<file path="src/rtl/vinst_sched_if.sv">
// Shared instruction type plus the scheduler's handshake bundle.
// master: host/sequencer/vinst_ctl side; slave: vinst_sched.
package vinst_sched_pkg;

    localparam int LAP_N = 8;

    typedef struct packed {
        logic [7:0]       op;
        logic [31:0]      aadr;
        logic [31:0]      badr;
        logic [31:0]      cadr;
        logic [LAP_N-1:0] vsize;
    } sa_inst_t;

endpackage

interface vinst_sched_if #(
    parameter int CNT_W = 16
);
    import vinst_sched_pkg::*;

    sa_inst_t         h_inst;
    logic             h_valid;
    logic             h_ready;
    sa_inst_t         s_inst;
    logic             s_valid;
    logic             s_ready;
    logic             flush;
    sa_inst_t         inst;
    logic             iavail;
    logic             ird;
    logic             busy;
    logic [CNT_W-1:0] issue_cnt;
    logic [CNT_W-1:0] stall_cnt;

    modport master (
        output h_inst, h_valid, s_inst, s_valid, flush, ird,
        input  h_ready, s_ready, inst, iavail, busy,
        input  issue_cnt, stall_cnt
    );

    modport slave (
        input  h_inst, h_valid, s_inst, s_valid, flush, ird,
        output h_ready, s_ready, inst, iavail, busy,
        output issue_cnt, stall_cnt
    );

endinterface

</file>
<file path="src/rtl/vinst_sched.sv">
// Two-source vector-instruction scheduler in front of vinst_ctl.
// Round-robin host/sequencer arbitration into a DEPTH-entry FIFO,
// head issued over iavail/ird, held back on a C-range hazard
// against the single in-flight instruction (scoreboard).
// Ports: clk, reset (sync, active high), bus (vinst_sched_if.slave):
//   h_inst/h_valid/h_ready, s_inst/s_valid/s_ready, flush,
//   inst/iavail/ird, busy, issue_cnt/stall_cnt.
// Option: define VSCHED_STATS_EN for saturating issue/stall counters;
//   otherwise both counters read 0.
module vinst_sched
    import vinst_sched_pkg::*;
#(
    parameter int DEPTH    = 4,
    parameter int PIPE_LAT = 3,
    parameter int ADR_W    = 16,
    parameter int CNT_W    = 16
) (
    input logic           clk,
    input logic           reset,
    vinst_sched_if.slave  bus
);

    localparam int PW   = $clog2(DEPTH);
    localparam int CW   = PW + 1;
    localparam int SB_W = $clog2((1 << LAP_N) + PIPE_LAT);
    localparam int SW   = ADR_W + 1;

    sa_inst_t         mem [DEPTH];
    logic [PW-1:0]    wr_ptr;
    logic [PW-1:0]    rd_ptr;
    logic [CW-1:0]    count;
    logic             rr;

    logic [ADR_W-1:0] sb_lo;
    logic [LAP_N-1:0] sb_len;
    logic [SB_W-1:0]  sb_cnt;

    logic             full;
    logic             empty;
    logic             push;
    logic             pop;
    logic             hazard;
    logic             sb_live;
    sa_inst_t         head;
    sa_inst_t         push_inst;
    logic [SW-1:0]    sb_hi;

    assign full    = (count == CW'(DEPTH));
    assign empty   = (count == '0);
    assign head    = mem[rd_ptr];
    assign sb_live = (sb_cnt != '0);

    // rr=0: host has priority, rr=1: sequencer has priority.
    assign bus.h_ready = !full && !bus.flush && !reset && bus.h_valid
                       && (!rr || !bus.s_valid);
    assign bus.s_ready = !full && !bus.flush && !reset && bus.s_valid
                       && (rr || !bus.h_valid);

    assign push      = bus.h_ready || bus.s_ready;
    assign push_inst = bus.h_ready ? bus.h_inst : bus.s_inst;

    // Inclusive ranges, one extra bit so the upper bounds never wrap.
    assign sb_hi = {1'b0, sb_lo} + SW'(sb_len);

    function automatic logic overlap(
        input logic [ADR_W-1:0] x,
        input logic [LAP_N-1:0] n,
        input logic [ADR_W-1:0] lo,
        input logic [SW-1:0]    hi
    );
        logic [SW-1:0] x_hi;
        x_hi = {1'b0, x} + SW'(n);
        return ({1'b0, x} <= hi) && ({1'b0, lo} <= x_hi);
    endfunction

    assign hazard = sb_live && (
        overlap(head.aadr[ADR_W-1:0], head.vsize, sb_lo, sb_hi) ||
        overlap(head.badr[ADR_W-1:0], head.vsize, sb_lo, sb_hi));

    assign bus.inst   = head;
    assign bus.iavail = !empty && !hazard && !bus.flush && !reset;
    assign pop        = bus.ird && bus.iavail;
    assign bus.busy   = !empty || sb_live;

    always_ff @(posedge clk) begin
        if (reset) begin
            count  <= '0;
            wr_ptr <= '0;
            rd_ptr <= '0;
            rr     <= 1'b0;
            for (int i = 0; i < DEPTH; i++) begin
                mem[i] <= '0;
            end
        end else begin
            if (push) begin
                mem[wr_ptr] <= push_inst;
                rr          <= bus.h_ready;
            end
            if (bus.flush) begin
                count  <= '0;
                wr_ptr <= '0;
                rd_ptr <= '0;
            end else begin
                if (push) begin
                    wr_ptr <= wr_ptr + 1'b1;
                end
                if (pop) begin
                    rd_ptr <= rd_ptr + 1'b1;
                end
                count <= count + CW'(push) - CW'(pop);
            end
        end
    end

    // Single-entry scoreboard: a new issue replaces the old one.
    always_ff @(posedge clk) begin
        if (reset) begin
            sb_lo  <= '0;
            sb_len <= '0;
            sb_cnt <= '0;
        end else if (pop) begin
            sb_lo  <= head.cadr[ADR_W-1:0];
            sb_len <= head.vsize;
            sb_cnt <= SB_W'(head.vsize) + SB_W'(PIPE_LAT);
        end else if (sb_live) begin
            sb_cnt <= sb_cnt - 1'b1;
        end
    end

`ifdef VSCHED_STATS_EN
    logic [CNT_W-1:0] issue_q;
    logic [CNT_W-1:0] stall_q;

    always_ff @(posedge clk) begin
        if (reset) begin
            issue_q <= '0;
            stall_q <= '0;
        end else begin
            if (pop && issue_q != '1) begin
                issue_q <= issue_q + 1'b1;
            end
            if (!empty && hazard && stall_q != '1) begin
                stall_q <= stall_q + 1'b1;
            end
        end
    end

    assign bus.issue_cnt = issue_q;
    assign bus.stall_cnt = stall_q;
`else
    assign bus.issue_cnt = '0;
    assign bus.stall_cnt = '0;
`endif

endmodule
</file>
<file path="src/flat_wrapper.sv">
// flat-port wrapper written by rule: the top's interface ports become plain ports
module vinst_sched_flat import vinst_sched_pkg::*;
#(
    parameter int DEPTH    = 4,
    parameter int PIPE_LAT = 3,
    parameter int ADR_W    = 16,
    parameter int CNT_W    = 16
)
  (clk, reset, bus_h_inst, bus_h_valid, bus_s_inst, bus_s_valid, bus_flush, bus_ird, bus_h_ready, bus_s_ready, bus_inst, bus_iavail, bus_busy, bus_issue_cnt, bus_stall_cnt);
  vinst_sched_if #(.CNT_W(CNT_W)) bus_i ();
  input logic clk;
  input logic reset;
  input wire logic [$bits(bus_i.h_inst)-1:0] bus_h_inst;
  input wire logic [$bits(bus_i.h_valid)-1:0] bus_h_valid;
  input wire logic [$bits(bus_i.s_inst)-1:0] bus_s_inst;
  input wire logic [$bits(bus_i.s_valid)-1:0] bus_s_valid;
  input wire logic [$bits(bus_i.flush)-1:0] bus_flush;
  input wire logic [$bits(bus_i.ird)-1:0] bus_ird;
  output wire logic [$bits(bus_i.h_ready)-1:0] bus_h_ready;
  output wire logic [$bits(bus_i.s_ready)-1:0] bus_s_ready;
  output wire logic [$bits(bus_i.inst)-1:0] bus_inst;
  output wire logic [$bits(bus_i.iavail)-1:0] bus_iavail;
  output wire logic [$bits(bus_i.busy)-1:0] bus_busy;
  output wire logic [$bits(bus_i.issue_cnt)-1:0] bus_issue_cnt;
  output wire logic [$bits(bus_i.stall_cnt)-1:0] bus_stall_cnt;
  assign bus_i.h_inst = bus_h_inst;
  assign bus_i.h_valid = bus_h_valid;
  assign bus_i.s_inst = bus_s_inst;
  assign bus_i.s_valid = bus_s_valid;
  assign bus_i.flush = bus_flush;
  assign bus_i.ird = bus_ird;
  assign bus_h_ready = bus_i.h_ready;
  assign bus_s_ready = bus_i.s_ready;
  assign bus_inst = bus_i.inst;
  assign bus_iavail = bus_i.iavail;
  assign bus_busy = bus_i.busy;
  assign bus_issue_cnt = bus_i.issue_cnt;
  assign bus_stall_cnt = bus_i.stall_cnt;
  vinst_sched #(.DEPTH(DEPTH), .PIPE_LAT(PIPE_LAT), .ADR_W(ADR_W), .CNT_W(CNT_W)) u_core (.clk(clk), .reset(reset), .bus(bus_i));
endmodule
</file>
<file path="config.mk">
export PLATFORM = ihp-sg13g2
export DESIGN_NAME = vinst_sched_flat
export DESIGN_NICKNAME = d
export VERILOG_FILES = /design/src/rtl/vinst_sched_if.sv /design/src/rtl/vinst_sched.sv /design/src/flat_wrapper.sv
export SDC_FILE = /design/constraint.sdc
export NUM_CORES = 1
export LEC_CHECK = 0
export BUFFER_PORTS_ARGS = -buffer_cell sg13g2_buf_2
export CAP_MARGIN = 30
export CORE_MARGIN = 22
export CORE_UTILIZATION = 50
export CTS_BUF_LIST = sg13g2_buf_16
export DETAILED_ROUTE_END_ITERATION = 7
export PLACE_DENSITY = 0.76
export SLEW_MARGIN = 0
export SYNTH_ARGS = -nofsm -noshare
export SYNTH_HDL_FRONTEND = slang
export SYNTH_SLANG_ARGS = --single-unit
</file>
<file path="constraint.sdc">
create_clock -name clk -period 5.6 [get_ports clk]
set_input_delay 1.4 -clock clk [delete_from_list [all_inputs] [get_ports clk]]
set_output_delay 1.4 -clock clk [all_outputs]
set_load 0.03 [all_outputs]
</file>
==> results of run 1 <==
==> sequential cells by signal (all words and copies together), names as in the netlist, named ones only <==
signal and count:
u_core.wr_ptr 2, u_core.sb_lo 16, u_core.mem 448, u_core.rr 1, u_core.sb_len 8, u_core.sb_cnt 9, u_core.rd_ptr 2, u_core.count 3
==> how the worst max path moves through the flow <==
stage	end	depth (start not counted)	slack [ps]	start
final	bus_iavail	17	370	register
after global routing	bus_iavail	16	30	u_core.sb_lo[3]
after CTS	bus_iavail	17	390	register
after detailed placement	bus_iavail	17	790	register
after global placement	bus_iavail	17	840	register
after floorplan	bus_iavail	22	1580	register
==> layout make-up <==
type,instances,area (sq um),area share [%]
Clock buffer,82,3720,5.835
Inverter,53,290.3,0.4554
Multi-Input combinational cell,2380,26090,40.93
Sequential cell,491,24050,37.73
Tie cell,523,3796,5.955
Timing Repair Buffer,709,5793,9.088
==> metal layers <==
metal,track usage (%),wire (microns)
Metal3,18.16,54360
Metal4,0.2764,4477
Metal2,27.22,62580
Metal5,0,60
==> worst max-delay path: cells and delay by family (launching register included) <==
| kind | cells | cell delay [ps] |
|---|---|---|
| DFF | 1 | 360 |
| muxes | 2 | 570 |
| and+or+nand+nor | 4 | 610 |
| AOI/OAI and AO/OA | 7 | 1370 |
| buffers and inverters | 4 | 580 |
==> kinds of logic after synthesis <==
group                     count (synthesis)
AOI/OAI and AO/OA                       696
xor gates and xnor gates                 84
buffers and inverters                   430
DFF                                     491
muxes                                   251
other                                     2
and+or+nand+nor                        1349
==> cell usage after synthesis (5+ instances only) <==
cell | instances | area, sq um
sg13g2_nand2_1 | 528 | 3832
sg13g2_dfrbpq_1 | 491 | 24050
sg13g2_o21ai_1 | 421 | 3819
sg13g2_nand2b_1 | 363 | 3293
sg13g2_buf_1 | 319 | 2315
sg13g2_a21oi_1 | 176 | 1597
sg13g2_nand3_1 | 164 | 1488
sg13g2_mux2_1 | 138 | 2504
sg13g2_mux4_1 | 113 | 4306
sg13g2_nor2_1 | 101 | 733.0
sg13g2_xnor2_1 | 53 | 769.3
sg13g2_inv_1 | 52 | 283.0
sg13g2_nor3_1 | 48 | 435.5
sg13g2_a21o_1 | 35 | 444.5
sg13g2_a221oi_1 | 34 | 493.5
sg13g2_xor2_1 | 31 | 450.0
sg13g2_a22oi_1 | 30 | 325.5
sg13g2_and2_1 | 29 | 263.1
sg13g2_buf_2 | 29 | 263.1
sg13g2_or2_1 | 23 | 208.7
sg13g2_nand4_1 | 19 | 206.8
sg13g2_nor4_1 | 19 | 206.8
sg13g2_buf_4 | 17 | 246.8
sg13g2_and3_1 | 13 | 165.1
sg13g2_and4_1 | 11 | 159.7
sg13g2_buf_8 | 9 | 212.3
sg13g2_or4_1 | 8 | 116.1
sg13g2_nand3b_1 | 6 | 76.20
sg13g2_nor2b_1 | 6 | 54.43
sg13g2_or3_1 | 5 | 63.50
==> metrics by stage <==
| stage | setup WS, ps | instance area (sq um) |
|---|---|---|
| finish | 373.1 | 63750 |
| global route | 29.42 | 63750 |
| CTS | 387.8 | 63750 |
| detailed placement | 791.2 | 60030 |
| global placement | 841.9 | 60030 |
| floorplan | 1585 | 57410 |
==> power groups by stage <==
| stage | logic (mW) | registers (mW) | clock network [mW] |
|---|---|---|---|
| after floorplan | 0.422 | 4.91 | 0 |
| after global placement | 0.581 | 4.92 | 0 |
| after detailed placement | 0.589 | 4.92 | 0 |
| after CTS | 0.593 | 4.88 | 3.23 |
| after global routing | 0.662 | 4.89 | 3.35 |
| final | 0.601 | 4.88 | 3.20 |
==> run summary, run 1 <==
The well-tap cell count was 0. The logs give 25533 for the number of global-route vias before repair and 4156 for the placed instance count. TritonCTS created 79 clock buffers.

On the final layout, the worst clock skew is 20.81 ps. The worst register-to-register path has a depth of 21. The combinational family with the most area after synthesis is simple AND/OR/NAND/NOR gates. The reported leakage power was 2999 nW. STA classifies the critical path endpoint as an output pin. TritonCTS built the clock tree. The floorplan die width is 371.5 microns, and the via density per instance is 6.026.

The number of max-fanout violations in the final report was 1; the relative area change from synthesis to final layout was 18.87%. The data arrival time of the critical path is 3830 ps. The worst setup path is of the reg -> out kind. The Yosys warning count is 1, and the measured slew at the worst slew-check pin is 783.5 ps. Measured on the finished design, the core utilization comes to 59.90%.

The switching part of the total power works out to 16.67%. Row generation in the floorplan step produced 86 rows. The number of slew-limit violations in the final report came out at 0. The logs give 0 for the initial antenna violation count and 0 for the final antenna-violating net count. The internal power of the cells totals 7.237 mW. The worst pin sits at a relative slew slack of 68.75%. The number of non-filler instances in the completed layout is 4238, and the basic-gate share of the synthesized area counting and, or, nand and nor cells is 21.23%. In this run, the number of DRC markers left after iteration 0 of detailed routing was 1332.

The portion of synthesized area spent on multiplexers is 12.70%. The library cells used most frequently in the layout, excluding fill and tap cells, are sg13g2_nand2_1 (528), sg13g2_dfrbpq_1 (491), sg13g2_tiehi (491), sg13g2_o21ai_1 (421), sg13g2_nand2b_1 (363). The number of instances resized during post-cts repair came out at 0. After detailed routing, the total wire length is 121500 microns. The initial utilization of the core area, before any placement, comes to 50.39%. In the global route stage, overall resource usage came out at 11.19%. The slowest stage of the critical path is the sg13g2_mux4_1 cell. Before antenna repair, the detailed router went through 5 iterations. The core region is 0.1064 sq mm. Startpoint of the worst hold path: u_core.mem[2][20].

The part of the Yosys area used for sequential elements is 44.86%, and the hold-fix buffer count after cts is 0. The total number of vias was 25538; the count of final hold-check violations was 0. Of the cells placed in the final design, the portion with a size suffix greater than 1 is 10.52%.

The critical path goes through buf_2, mux4_1, buf_1, nor2_1, o21ai_1, and4_1, a221oi_1, a22oi_1, mux2_1, or4_1, and2_1, a221oi_1, o21ai_1, a221oi_1, o21ai_1, inv_1, buf_2. The endpoint identified for the worst register-to-register timing path is u_core.sb_cnt[2]. The number of standard cells after synthesis was 3303; the worst-skew pair later-pin latency was 340 ps. The final reports fail on max-fanout violations. For the final number of setup-violating endpoints, the log shows 0.

The sequential share of power was 56.2%; the part of the total power dissipated in combinational logic was 6.9%. The run finished, with violations left. After clock tree synthesis, the clock-pin slew on the worst setup and hold paths is 20 ps. The number of antenna repair diodes came out at 0. For the placed wire-length estimate, the log shows 97250 microns. The most common cell after layout, fill and taps aside was sg13g2_nand2_1. For the maximum resistive drop on vdd, the log shows 3.763 mV. The longest individual stage delay on the worst path was 380 ps. Entering global routing, the biggest net connects 17 pins.

After synthesis, the mean cell area works out to 16.24 sq um. During I/O placement, the number of pins put on the boundary was 378. Static timing analysis puts the maximum clock frequency at 0.1913 GHz. The worst slack on hold paths came out at 295.4 ps. The maximum fanout encountered on the critical timing path works out to 8. Dividing the detail-routed wire length by the instance count gives 28.67 microns. In this run, the clock network consumes 36.9% of the power. The clock passes through at most 3 buffers.

The final cycle utilization of the critical path was 93.34%; the combined area of all synthesized cells was 0.05362 sq mm. The clock tree synthesis step divided the H-tree into 4 levels. After detailed routing, the number of remaining DRC violations is 0.

For this run, the leading register cell type out of synthesis is sg13g2_dfrbpq_1. In the final timing run, aggregate negative setup slack is 0 ps. Setup repair after global routing left no endpoint under its margin.

Type of the worst min-delay path: reg -> reg. Total setup buffers inserted after CTS: 0. The worst register-to-register path has a setup slack of 980 ps. The synthesized netlist devotes 12.46% of its cell area to compound gates. After the last flow step, the layout net total stands at 4467. The layout has 5567 filler cells. The xor/xnor cell area share of the yosys netlist was 2.274%; the count of clock tree sinks was 491. The total die area came out at 0.1380 sq mm. The tools report the data required time at the worst endpoint as 4200 ps. After layout, the minimum clock period comes to 5227 ps. The net switching power of the design is 1.449 mW, and the power density relative to cell area is 136.3 mW/mm^2. The number of different library cells used by synthesis comes to 38. Max-cap violations in this run came to 0. The CTS root buffer was sg13g2_buf_16.

The die is 371.5 microns tall. At the end of routability-driven placement, the weighted congestion stood at 0.5743. The count of port buffers added during placement came out at 345. Counting instances, the worst hold path has a depth of 2. Global routing finished with a remaining overflow of 0.

Counting flops and latches in the post-synthesis netlist gives 491. The total design power is 8.689 mW. The worst setup path is launched from a register. Hold path endpoint: u_core.mem[2][20]. The first-pass GRT wire length is 182400 microns.
Note: power is estimated with default switching activity, not from simulation.
==> run 2: changes to the inputs <==
ABC_AREA = 1   (was not set)
PLACE_DENSITY = 0.77   (was 0.76)
==> run summary, run 2 <==
Compared with the post-synthesis result, the final layout area differs by 20.61%. The final number of setup-violating endpoints is 0. For the pin with the worst max-slew slack, the measured transition is 853.0 ps.

Clock tree synthesis selected as its root buffer the cell sg13g2_buf_16. Clock-pin slew was measured on the worst setup and hold paths at 20 ps. The number of max-fanout violations in the final report is 1. Yosys instantiated no cell more often than sg13g2_nand2_1. In this run the worst path has a maximum fanout of 8. In the detailed route, the total length drawn on Metal4 is 4900 microns. In this run the deepest clock path goes through 3 buffers. In the final routing, the length of wire on Metal2 measures 56990 microns. The flip-flop count of the largest register after layout was 448.

The cell with the largest stage delay on the worst path was sg13g2_dfrbpq_1. With fillers left out, the area of the finished cells amounts to 0.06012 sq mm. The min-delay analysis places its worst path in the category reg -> reg. The die covers 0.1294 sq mm. The number of slew-limit violations in the final report is 0, and the remaining global-route overflow is 0.

The Metal3 layer wire length in the routed design is 57140 microns. The worst setup path is captured at an output pin. IR analysis of the VDD net gives a maximum drop of 2.745 mV.

The run gives 0 as the final antenna-violating net count. Of all cell types, the one taking the most synthesized area is sg13g2_dfrbpq_1. The data required time at the worst endpoint was 4200 ps; the number of buffers created by CTS was 79. Wires add up to 119100 microns.

The worst-skew pair later-pin latency is 340 ps. For this run, the slowest stage of the critical path takes 310 ps. The most frequently used flop master after synthesis is sg13g2_dfrbpq_1. The most common cell after layout, fill and taps aside is sg13g2_nand2_1.

The via density per instance was 5.580; the number of antenna repair diodes was 0. For the data arrival time of the critical path, the log shows 3740 ps. The number of global-route vias before repair was 24713; the layout cell share with drive strength beyond 1 was 11.50%.

The die span in y came out at 359.7 microns. Count of final hold-check violations: 0. For this run, design rule violations remaining after detail routing come to 0. Among the stages of the critical path, the cell type that occurs most often is sg13g2_nand2_2. The tools report the startpoint kind of the worst setup timing path as a register. In the final layout, the registers with the most flip-flops are u_core.mem (448), u_core.sb_lo (16), u_core.sb_cnt (9). Hold repair after CTS inserted 0 buffers. TritonCTS built the clock tree. The xor/xnor cell area share of the yosys netlist was 1.136%. The worst setup path is of the reg -> out kind. The number of flip-flops and latches in the synthesized netlist came out at 491. Buffers placed on the I/O ports in this run total 345. Of the total synthesized cell area, the portion taken by AND, OR, NAND and NOR gates is 15.33%.

In the post-synthesis netlist, the biggest area contributors are sg13g2_dfrbpq_1 (48%), sg13g2_o21ai_1 (10%), sg13g2_nand2_1 (10%). On the critical path the largest part of the delay comes from simple AND/OR/NAND/NOR gates. Yosys warning count: 1.

Ranked by instance count, the synthesized netlist is headed by sg13g2_nand2_1 (705), sg13g2_o21ai_1 (573), sg13g2_inv_1 (568). The mapped netlist covers 0.04984 sq mm. For the distinct cell type count after synthesis, the log shows 36. After synthesis, the largest family of logic cells by area is compound AO/OA/AOI/OAI gates. The part of the Yosys area used for sequential elements is 48.26%.

Post-CTS timing repair inserted 0 buffers for setup. The synthesized netlist devotes 19.54% of its cell area to compound gates. Ranked by flip-flop count, first place goes to u_core.mem. Signal routing reaches up to Metal5.

The initial detailed-routing violation count is 1345. In this run the power density over the cells is 144.2 mW/mm^2. The mux share of post-synthesis cell area is 4.077%.

For this run, the post-layout net count is 4724. Across every metal layer, demand over resource in global routing totals 11.74%. The area share of the largest cell type after synthesis is 48.26%, and the reported leakage power is 2750 nW. Entering global routing, the biggest net connects 17 pins. The initial antenna violation count was 0. The first global-routing pass estimated 176000 microns of wire. The final reports fail on max-fanout violations.

Setup repair after global routing left no endpoint under its margin. The H-tree was split into 4 levels. The final weighted congestion in routability-driven placement was 0.5923. Leaving out fill and tap cells, the most frequent cells in the layout are sg13g2_nand2_1 (705), sg13g2_o21ai_1 (573), sg13g2_inv_1 (568), sg13g2_dfrbpq_1 (491), sg13g2_tiehi (491).

For this run, the detailed router's first-pass iteration total came to 5. After technology mapping, the gate count stands at 3518. In this run the count of I/O pins placed on the die edge is 378. For the relative slew slack, the log shows 65.98%. The tools report the number of placement rows as 83. The initial cell density of the core was 50.38%; the final clock skew was 20.54 ps. The layout has 5220 filler cells. The floorplan die width is 359.7 microns. For this run, the top clock speed supported by timing is 0.1947 GHz. Once placement finished, the instance area stood at 0.05637 sq mm. Across the run, the number of max-cap violations was 0. The well-tap cell count is 0, and the final cycle utilization of the critical path is 91.71%.

The run finished, with violations left. For this block, the via count after detailed routing is 25082. Summed over all nets, the half-perimeter wirelength after detailed placement is 95620 microns.

Adding up every negative setup slack in the final design gives 0 ps. The count of clock tree sinks is 491, and the number of instances resized during post-cts repair is 0. The smallest clock period supported by the final layout is computed as 5136 ps.

The per-cell routed wire length was 26.49 microns; the buffers plus inverters on the worst setup path was 6. Averaged over all synthesized cells, the footprint is 14.17 sq um. The tools report the floorplan core area as 0.09894 sq mm.
run 2: layout make-up:
class / instances / area [sq um] / area share, %
inverter: 579 / 3208 / 5.336
tie: 523 / 3796 / 6.314
multi-input combinational: 2170 / 19980 / 33.23
clock buffer: 82 / 3720 / 6.187
sequential: 491 / 24050 / 40.01
timing repair buffer: 650 / 5365 / 8.924
run 2: final timing paths:
path | start | end | slack, ps | cells after the start
min | u_core.mem[0][87] | u_core.mem[0][87] | 300 | 2
max | register | bus_iavail | 460 | 32
min reg2reg | u_core.mem[0][87] | u_core.mem[0][87] | 300 | 2
max reg2reg | register | u_core.sb_cnt[5] | 1110 | 36
run 2: cell families after synthesis:
group,after synthesis
flip-flops,491
XOR/XNOR,39
buffers and inverters,855
AND/OR/NAND/NOR,982
AO/OA/AOI/OAI,1037
other,2
multiplexers,112
run 2: through the flow:
stage	setup WS, ps	power, mW	hold slack, ps	instances	utilization, %
CTS	361.5	8.672	297.5	4492	60.73
global placement	880.9	5.474	287.2	4410	56.97
finish	464.2	8.668	296.3	4495	60.76
detailed placement	773.8	5.483	289.6	4410	56.97
floorplan	1721	5.291	276.6	4039	-
global route	72.79	8.867	308.0	4495	60.76
run 2: layer usage:
layer | global-route usage [%] | vias to the layer above
Metal2 | 26.91 | 11315
Metal1 | - | 13058
Metal5 | 0 | -
Metal3 | 20.42 | 705
Metal4 | 0.2398 | 4
run 2: worst register-to-register path, delay by kind of cell (launching register included):
family	cells	stage delay, ps
xor+xnor	1	170
simple gates	24	2460
buf+inv	8	1080
flops	1	310
compound gates	3	340
run 2: where the power goes:
group	internal [mW]	switching, mW
clock network	2.13	1.08
registers	4.86	0.0296
logic	0.198	0.373
